==> src/rtl/fifo_stream_reader.sv <==
// Drains a synchronous FIFO (rd_en/data_out/empty) into a valid/ready stream through a
// 2-entry skid buffer, tagging every PKT_LEN-th word with m_last.
module fifo_stream_reader #(
  parameter int DATA_WIDTH = 8,
  parameter int PKT_LEN    = 4
) (
  input  logic                  clk,
  input  logic                  rst,
  input  logic                  fifo_empty,
  input  logic [DATA_WIDTH-1:0] fifo_data,
  output logic                  fifo_rd_en,
  output logic                  m_valid,
  input  logic                  m_ready,
  output logic [DATA_WIDTH-1:0] m_data,
  output logic                  m_last,
  output logic                  busy
);

  localparam int CNT_W = (PKT_LEN > 1) ? $clog2(PKT_LEN) : 1;
  localparam logic [CNT_W-1:0] CNT_MAX = CNT_W'(PKT_LEN - 1);

  logic [1:0]            occ_q, occ_d;
  logic                  infl_q, infl_d;
  logic [DATA_WIDTH-1:0] head_q, head_d;
  logic [DATA_WIDTH-1:0] tail_q, tail_d;
  logic [CNT_W-1:0]      cnt_q, cnt_d;

  logic       pop;
  logic [2:0] level;

  assign pop   = (occ_q != 2'd0) & m_ready;
  // Words committed to the buffer once this cycle's pop retires; keeping it
  // below 2 before issuing means a capture always finds a free slot.
  assign level = 3'(occ_q) + 3'(infl_q) - 3'(pop);

  assign fifo_rd_en = !rst & !fifo_empty & (level < 3'd2);

  assign m_valid = (occ_q != 2'd0);
  assign m_data  = head_q;
  assign m_last  = m_valid & (cnt_q == CNT_MAX);
  assign busy    = m_valid | infl_q;

  always_comb begin
    occ_d  = occ_q;
    head_d = head_q;
    tail_d = tail_q;
    cnt_d  = cnt_q;
    infl_d = fifo_rd_en;

    if (pop) begin
      head_d = tail_q;
      occ_d  = occ_q - 2'd1;
      cnt_d  = (cnt_q == CNT_MAX) ? '0 : cnt_q + 1'b1;
    end

    // The read issued last cycle lands now, behind whatever survives the pop.
    if (infl_q) begin
      if (occ_d == 2'd0) head_d = fifo_data;
      else               tail_d = fifo_data;
      occ_d = occ_d + 2'd1;
    end
  end

  always_ff @(posedge clk) begin
    if (rst) begin
      occ_q  <= 2'd0;
      infl_q <= 1'b0;
      head_q <= '0;
      tail_q <= '0;
      cnt_q  <= '0;
    end else begin
      occ_q  <= occ_d;
      infl_q <= infl_d;
      head_q <= head_d;
      tail_q <= tail_d;
      cnt_q  <= cnt_d;
    end
  end

endmodule

==> config.mk <==
export PLATFORM = ihp-sg13g2
export DESIGN_NAME = fifo_stream_reader
export DESIGN_NICKNAME = d
export VERILOG_FILES = /design/src/rtl/fifo_stream_reader.sv
export SDC_FILE = /design/constraint.sdc
export NUM_CORES = 1
export LEC_CHECK = 0
export BUFFER_PORTS_ARGS = -buffer_cell sg13g2_buf_2
export CAP_MARGIN = 20
export CORE_MARGIN = 30
export CORE_UTILIZATION = 45
export CTS_CLUSTER_DIAMETER = 80
export CTS_CLUSTER_SIZE = 4
export DETAILED_ROUTE_END_ITERATION = 16
export PLACE_DENSITY = 0.65
export SKIP_CTS_REPAIR_TIMING = 1
export SYNTH_ARGS = -nofsm -noshare
export SYNTH_HDL_FRONTEND = slang
export SYNTH_SLANG_ARGS = --single-unit
==> constraint.sdc <==
create_clock -name clk -period 1.05 [get_ports clk]
set_input_delay 0.1575 -clock clk [delete_from_list [all_inputs] [get_ports clk]]
set_output_delay 0.1575 -clock clk [all_outputs]
set_load 0.05 [all_outputs]
### Word level (Yosys, flattened, before mapping)

Cells that the tools add are included.

* $add $sub $neg: 5
* multipliers: 0
* divide/modulo/power cells: 0
* magnitude comparators: 1
* eq/ne operators: 1
* shift operators: 0
* multiplexer cells: 6
* bitwise operators: 6
* reduce and logical (&&, ||, !) cells: 5

Operator list (number)
* $mux W8: 3
* $mux W2: 3
* $add A2 B1 Y2 const B: 2
* $and A1 B1 Y1: 4
* $add A2 B1 Y3: 1
* $lt A3 B2 Y1 const B: 1
* $sub A3 B1 Y3: 1
* $eq A2 B2 Y1 const B: 1
* $logic_not A1 Y1: 2
* $logic_not A2 Y1: 1
* $reduce_and A2 Y1: 1
* $reduce_bool A2 Y1: 1
* $sub A2 B1 Y2 const B: 1
* $not A1 Y1: 1
* $or A1 B1 Y1: 1

* register bits: 21
* latch bits: 0
* memory bits (writable): 0
* bits in read-only memories: 0
* output and inout port bits: 12
* memories: 0

### Depth between registers and ports, before layout

Gate-level depths: netlist of the first run.

* depth after elaboration: 6
* depth in mapped cells: 4
* gate-level depth less buffers: 3

### Worst setup path before layout of the first run

No wires, ideal clock.

* path kind: input port to output port
* from: in m_ready
* to: out fifo_rd_en
* arrival: 796 ps
* data required time: 892 ps
* path slack: 96 ps
* cell stages on the path: 4
* cell sequence: buf_2 -> nor2b_1 -> o21ai_1 -> a21oi_1

* longest elaborated chain between the ends: 4

RTL lines
* from (decl): line 13 `input logic m_ready,`
* $and A1 B1 Y1: line 31 `assign pop = (occ_q != 2'd0) & m_ready;`
* $sub A3 B1 Y3: line 34 `assign level = 3'(occ_q) + 3'(infl_q) - 3'(pop);`
* $lt A3 B2 Y1: line 36 `assign fifo_rd_en = !rst & !fifo_empty & (level < 3'd2);`
* $and A1 B1 Y1: line 36
* to (decl): line 11 `output logic fifo_rd_en,`

Every way passes these cells.

### Worst setup path after layout of the first run

* from: reg occ_q[1]
* to: out fifo_rd_en

* longest elaborated chain between the ends: 5
* elaborated cells between the ends (all ways): 6
* classes of those cells: add/sub (2); order compare (1); bitwise (2); reduce/logical (1)

RTL lines
* from (decl): line 22 `logic [1:0] occ_q, occ_d;`
* from (signal assigned): line 66 `occ_q <= 2'd0;`
* from (signal assigned): line 72 `occ_q <= occ_d;`
* parallel branches: the longest is 2 deep, another holds $add A2 B1 Y3
* $sub A3 B1 Y3 (*): line 34
* $lt A3 B2 Y1 (*): line 36
* $and A1 B1 Y1 (*): line 36

Mark *: on every way between the ends.

==> results.sh, run 1 <==
export IMPL_p_leak_uw=0.1195
export IMPL_io_pins=24
export IMPL_grt_pass1_vias=974
export IMPL_reg2reg_depth=5
export IMPL_yosys_area_top_type="dfrbpq_1"
export IMPL_synthTopCellsByCount="dfrbpq_1 (21), inv_1 (12)"
export IMPL_start_util=0.4769
export IMPL_clockBufferDepth=2
export IMPL_grt_pass1_wl_mm=6.004
export IMPL_n_fill_cell=244
export IMPL_cp_arrival_ns=0.85
export IMPL_hold_violations=0
export IMPL_h_tree_depth=2
export IMPL_outcome="completed"
export IMPL_overflow=0
export IMPL_cts_buffers=5
export IMPL_area_growth_synth_to_final_pct=24.22
export IMPL_n_antenna_cell=0
export IMPL_setup_ws_ns=0.04252
export IMPL_drv_fanout=0
export IMPL_grt_max_degree=9
export IMPL_end_kind="primary output"
export IMPL_r2r_start="occ_q[1]"
export IMPL_synth_area_leaders="dfrbpq_1 (50%), mux2_1 (7.1%), a221oi_1 (5.7%)"
export IMPL_hpwl_mm=3.057
export IMPL_powerDensity_nw_per_um2=629.6
export IMPL_die_area_um2=16230
export IMPL_path_class="flip-flop to primary output"
export IMPL_drc=0
export IMPL_worstHoldPathCells=3
export IMPL_ant_nets=0
export IMPL_cp_start_kind="flip-flop"
export IMPL_routed_via_count=915
export IMPL_core_area_um2=4287
export IMPL_synth_most_common_cell="dfrbpq_1"
export IMPL_ys_seq_area_frac=0.5032
export IMPL_fin_crit_ns=1.007
export IMPL_post_place_ws_ns=0.08599
export IMPL_clk_insertion_delay_late_ns=0.19
export IMPL_syn_area_per_cell_um2=16.62
export IMPL_syn_inst=123
export IMPL_fin_worst_skew_ns=0.001568
export IMPL_final_cells=180
export IMPL_tightestPinTransition_ns=0.2066
export IMPL_nNetsFinal=191
export IMPL_dp_cells=169
export IMPL_finalPower_uw=1599
export IMPL_die_h_um=127.4
export IMPL_crit_path_end="fifo_rd_en"
export IMPL_place_congestion=0.4938
export IMPL_slew_violations=0
export IMPL_antenna_found_initial=0
export IMPL_ys_warn_count=1
export IMPL_ys_ff_latch=21
export IMPL_synthDominantCellAreaShare=0.5032
export IMPL_detail_route_iter0_violations=27
export IMPL_slew_headroom=0.9176
export IMPL_finalCritPeriodShare=0.9595
export IMPL_synth_ff_type="dfrbpq_1"
export IMPL_regArea_um2=1032
export IMPL_r2r_end="m_data[6]"
export IMPL_nWellTaps=0
export IMPL_multi_input_area_um2=881.8
export IMPL_r2r_setup_slack_ns=0.11
export IMPL_syn_area_um2=2045
export IMPL_drt_total_wl_mm=3.948
export IMPL_wl_per_cell_um=21.93
export IMPL_peakVddDrop_v=0.003045
export IMPL_fmax_ghz=0.9926
export IMPL_clk_pin_slew_ns=0.06
export IMPL_setup_violations=0
export IMPL_cts_root_buf="buf_2"
export IMPL_yosys_cell_types_count=25
export IMPL_max_cap_viol_count=0
export IMPL_rows=17
export IMPL_die_x_um=127.4
export IMPL_worstSetupStartpoint="occ_q[1]"
export IMPL_worstPathRequired_ns=0.89
export IMPL_drive_above_1_share=0.2056
export IMPL_track_usage=0.03419
export IMPL_tritoncts="built"
export IMPL_vias_per_cell=5.083
export IMPL_drtPass1Iterations=4
export IMPL_cts_sinks=21
export IMPL_min_path_type="input port to flip-flop"
export IMPL_path_max_fanout=5
export IMPL_whs_ns=0.1620
export IMPL_io_buffers=23
==> power by group <==
part,internal [uW],switching [uW]
logic,70.7,128
registers,1110,9.81
clock network,104,176
==> final cells by class <==
| cell class | instances | area share |
|---|---|---|
| clock buffer | 5 | 0.01786 |
| clock inverter | 3 | 0.006429 |
| inverter | 12 | 0.02643 |
| multi-input combinational | 81 | 0.3471 |
| sequential | 21 | 0.4064 |
| tie | 21 | 0.06000 |
| timing repair buffer | 37 | 0.1357 |
==> through the flow <==
step / setup TNS [ns] / cell area, um^2 / utilization
detailed placement: 0 / 2420 / 0.5645
finish: 0 / 2540 / 0.5925
CTS: -0.08532 / 2482 / 0.5789
floorplan: 0 / 2190 / -
global route: -0.01836 / 2540 / 0.5925
global placement: 0 / 2420 / 0.5645
==> critical path: stages, from the launching register on <==
cell      delay [ns]
dfrbpq_2        0.23
inv_2           0.05
o21ai_1         0.17
a21oi_2         0.11
buf_8           0.11
==> registers in the layout (all words and copies together) (netlist names) <==
signal and count:
cnt_q 2, infl_q 1, m_data 8, occ_q 2, tail_q 8
==> cells by family after synthesis <==
family,count (synthesis),synth area share
AO/OA/AOI/OAI,24,0.1374
AND/OR/NAND/NOR,48,0.2130
XOR/XNOR,1,0.007100
multiplexers,8,0.07100
flip-flops,21,0.5032
other,1,0.003550
buffers and inverters,20,0.06478
==> layer usage <==
metal | up-vias | track usage | routed length, um
Metal1 | 525 | - | -
Metal2 | 388 | 0.08703 | 2184
Metal3 | 2 | 0.05348 | 1751
Metal4 | 0 | 0 | 12
Metal5 | - | 0 | 0
==> cell usage in the layout, fill, tap and decap left out, drive strengths merged <==
cell	Yosys	final
dfrbpq	21	21
nor2b	10	10
nand3b	1	1
a21oi	5	5
nand2	9	9
mux2	8	8
and3	2	2
nor3	1	1
tiehi	1	21
or3	2	2
and4	1	1
buf	8	42
a22oi	8	8
or2	2	2
nor2	9	9
nand2b	2	2
a221oi	8	8
xnor2	1	1
and2	9	9
o21ai	3	3
inv	12	15
==> worst min-delay path by stage <==
stage	startpoint	to	slack (ns)
after global routing	fifo_data[2]	m_data[2]	0.15
after detailed placement	m_data[4]	m_data[4]	0.29
after floorplan	fifo_empty	infl_q	0.28
after CTS	fifo_empty	infl_q	0.13
final	fifo_empty	infl_q	0.16
after global placement	m_data[4]	m_data[4]	0.29
No activity file was read; power rests on OpenSTA's default activity.
==> run 2: changes to the inputs <==
--- a/config.mk
+++ b/config.mk
@@ -5,14 +5,15 @@
 export SDC_FILE = /design/constraint.sdc
 export NUM_CORES = 1
 export LEC_CHECK = 0
+export ABC_AREA = 1
 export BUFFER_PORTS_ARGS = -buffer_cell sg13g2_buf_2
 export CAP_MARGIN = 20
 export CORE_MARGIN = 30
-export CORE_UTILIZATION = 45
+export CORE_UTILIZATION = 50
 export CTS_CLUSTER_DIAMETER = 80
 export CTS_CLUSTER_SIZE = 4
 export DETAILED_ROUTE_END_ITERATION = 16
-export PLACE_DENSITY = 0.65
+export PLACE_DENSITY = 0.71
 export SKIP_CTS_REPAIR_TIMING = 1
 export SYNTH_ARGS = -nofsm -noshare
 export SYNTH_HDL_FRONTEND = slang
==> run 2 against run 1 <==
  * Clock power is 2% lower
  * Non-clock buffer count stayed put
  * Sequential power barely moved
  * Synthesized cell count rose by 14%
  * Worst setup slack improved by 0.018 ns
==> results.sh, run 2 <==
export IMPL_final_common_cell="nand2_1"
export IMPL_synth_simple_area_share=0.3073
export IMPL_start_util=0.5352
export IMPL_ys_seq_area_frac=0.4978
export IMPL_slew_headroom=0.9431
export IMPL_synth_compound_area_frac=0.08867
export IMPL_fmax_ghz=1.010
export IMPL_wl_metal3_mm=1.698
export IMPL_synth_comb_area_leader="simple AND/OR/NAND/NOR gates"
export IMPL_max_cap_viol_count=0
export IMPL_worstSetupStartpoint="occ_q[0]"
export IMPL_fin_area_um2=2524
export IMPL_die_area_um2=15450
export IMPL_cp_start_kind="flip-flop"
export IMPL_cts_sinks=21
export IMPL_nNetsFinal=209
export IMPL_die_x_um=124.3
export IMPL_syn_area_per_cell_um2=14.76
export IMPL_tritoncts="built"
export IMPL_h_tree_depth=2
export IMPL_end_kind="primary output"
export IMPL_tightestPinTransition_ns=0.1427
export IMPL_setup_violations=0
export IMPL_yosys_cell_types_count=23
export IMPL_nWellTaps=0
export IMPL_syn_inst=140
export IMPL_fin_worst_skew_ns=0.007383
export IMPL_mostFrequentLayoutCells="nand2_1 (41), buf_2 (29), tiehi (21)"
export IMPL_wl_per_cell_um=18.36
export IMPL_routed_via_count=978
export IMPL_placed_area_um2=2402
export IMPL_p_leak_uw=0.09091
export IMPL_area_growth_synth_to_final_pct=22.12
export IMPL_overflow=0
export IMPL_ys_warn_count=1
export IMPL_worstHoldPathCells=3
export IMPL_ys_ff_latch=21
export IMPL_r2r_start="occ_q[1]"
export IMPL_peakVddDrop_v=0.003558
export IMPL_synth_ff_type="dfrbpq_1"
export IMPL_drv_fanout=0
export IMPL_vias_per_cell=4.939
export IMPL_slew_violations=0
export IMPL_outcome="completed"
export IMPL_io_buffers=23
export IMPL_clockBufferDepth=2
export IMPL_synth_area_leaders="dfrbpq_1 (50%), nand2_1 (14%), a21oi_1 (7.0%)"
export IMPL_cts_root_buf="buf_2"
export IMPL_synthMuxAreaShare=0
export IMPL_detail_route_iter0_violations=43
export IMPL_die_h_um=124.3
export IMPL_clk_pin_slew_ns=0.07
export IMPL_hpwl_mm=2.976
export IMPL_hp_start="fifo_empty"
export IMPL_path_max_fanout=3
export IMPL_core_area_um2=3861
export IMPL_synthTopCellsByCount="nand2_1 (41), dfrbpq_1 (21), a21oi_1 (16), inv_1 (11), nand3_1 (9)"
export IMPL_n_antenna_cell=0
export IMPL_drt_total_wl_mm=3.635
export IMPL_syn_area_um2=2067
export IMPL_synth_most_common_cell="nand2_1"
export IMPL_wl_metal4_um=55
export IMPL_grt_pass1_vias=1056
export IMPL_ant_nets=0
export IMPL_hold_violations=0
export IMPL_cp_arrival_ns=0.83
export IMPL_cts_buffers=5
export IMPL_yosys_area_top_type="dfrbpq_1"
export IMPL_wl_metal2_mm=1.881
export IMPL_grt_pass1_wl_mm=5.774
export IMPL_dp_cells=186
export IMPL_final_cells=198
export IMPL_grt_max_degree=9
export IMPL_rows=16
export IMPL_drtPass1Iterations=4
export IMPL_antenna_found_initial=0
export IMPL_drive_above_1_share=0.2374
export IMPL_synthDominantCellAreaShare=0.4978
export IMPL_min_path_type="input port to flip-flop"
export IMPL_io_pins=24
export IMPL_worstPathRequired_ns=0.89
export IMPL_track_usage=0.03338
export IMPL_grt_setup_unrepaired="true"
export IMPL_finalCritPeriodShare=0.9426
export IMPL_n_fill_cell=219
export IMPL_clk_insertion_delay_late_ns=0.20
export IMPL_path_class="flip-flop to primary output"
export IMPL_reg2reg_depth=8
export IMPL_powerDensity_nw_per_um2=633.9
export IMPL_fin_crit_ns=0.9897
export IMPL_place_congestion=0.4974
export IMPL_drc=0
export IMPL_synth_xor_area_frac=0.007024
[run 2: cell count changes after synthesis, moves of 9 or more]
| cell | change |
|---|---|
| nand2_1 | +32 |
| nand3_1 | +9 |
| nor2b_1 | -9 |
| a21oi_1 | +12 |
[run 2: final cells by class]
cell class,count,area [um^2],area share
Tie cell,21,152.4,0.06039
Clock inverter,3,16.33,0.006470
Sequential cell,21,1032,0.4091
Multi-Input combinational cell,95,838.3,0.3321
Clock buffer,5,45.36,0.01797
Inverter,16,103.4,0.04098
Timing Repair Buffer,37,335.7,0.1330
[run 2: worst max-delay path, stage by stage, from the launching register on]
cell and delay [ns]:
dfrbpq_2 0.21, nand2b_2 0.12, a21oi_2 0.10, and2_1 0.11, buf_8 0.09
[run 2: final timing paths]
check,slack (ns),end
min reg2reg,0.31,tail_q[6]
max,0.06,fifo_rd_en
max reg2reg,0.12,m_data[1]
min,0.14,infl_q
[run 2: cell families (layout without fill, tap and decap cells)]
group / after synthesis / count (layout)
buffers and inverters: 23 / 61
AND/OR/NAND/NOR: 75 / 75
other: 1 / 21
flip-flops: 21 / 21
AO/OA/AOI/OAI: 19 / 19
XOR/XNOR: 1 / 1
[run 2: stage by stage]
step                      power, uW  utilization  setup WS (ns)  setup TNS, ns  hold slack [ns]
after floorplan                1287            -         0.1402              0           0.2720
after global routing           1663       0.6537       -0.01457       -0.02088           0.1151
after CTS                      1607       0.6382       -0.05169       -0.05169           0.1261
final                          1600       0.6537        0.06031              0           0.1369
after detailed placement       1340       0.6222         0.1030              0           0.2959
after global placement         1337       0.6222         0.1380              0           0.2914
[run 2: metal layers]
layer / up-vias / share of wire / global-route usage
Metal1: 560 / - / -
Metal3: 15 / 0.47 / 0.05958
Metal2: 403 / 0.52 / 0.07548
Metal4: 0 / 0.015 / 0
Metal5: - / 0 / 0
[run 2: report_power, final]
part           internal, uW  switching (uW)  total (uW)
combinational          65.9             132         198
clock                   104             170         274
sequential             1120            11.7        1130
total                  1290             314        1600
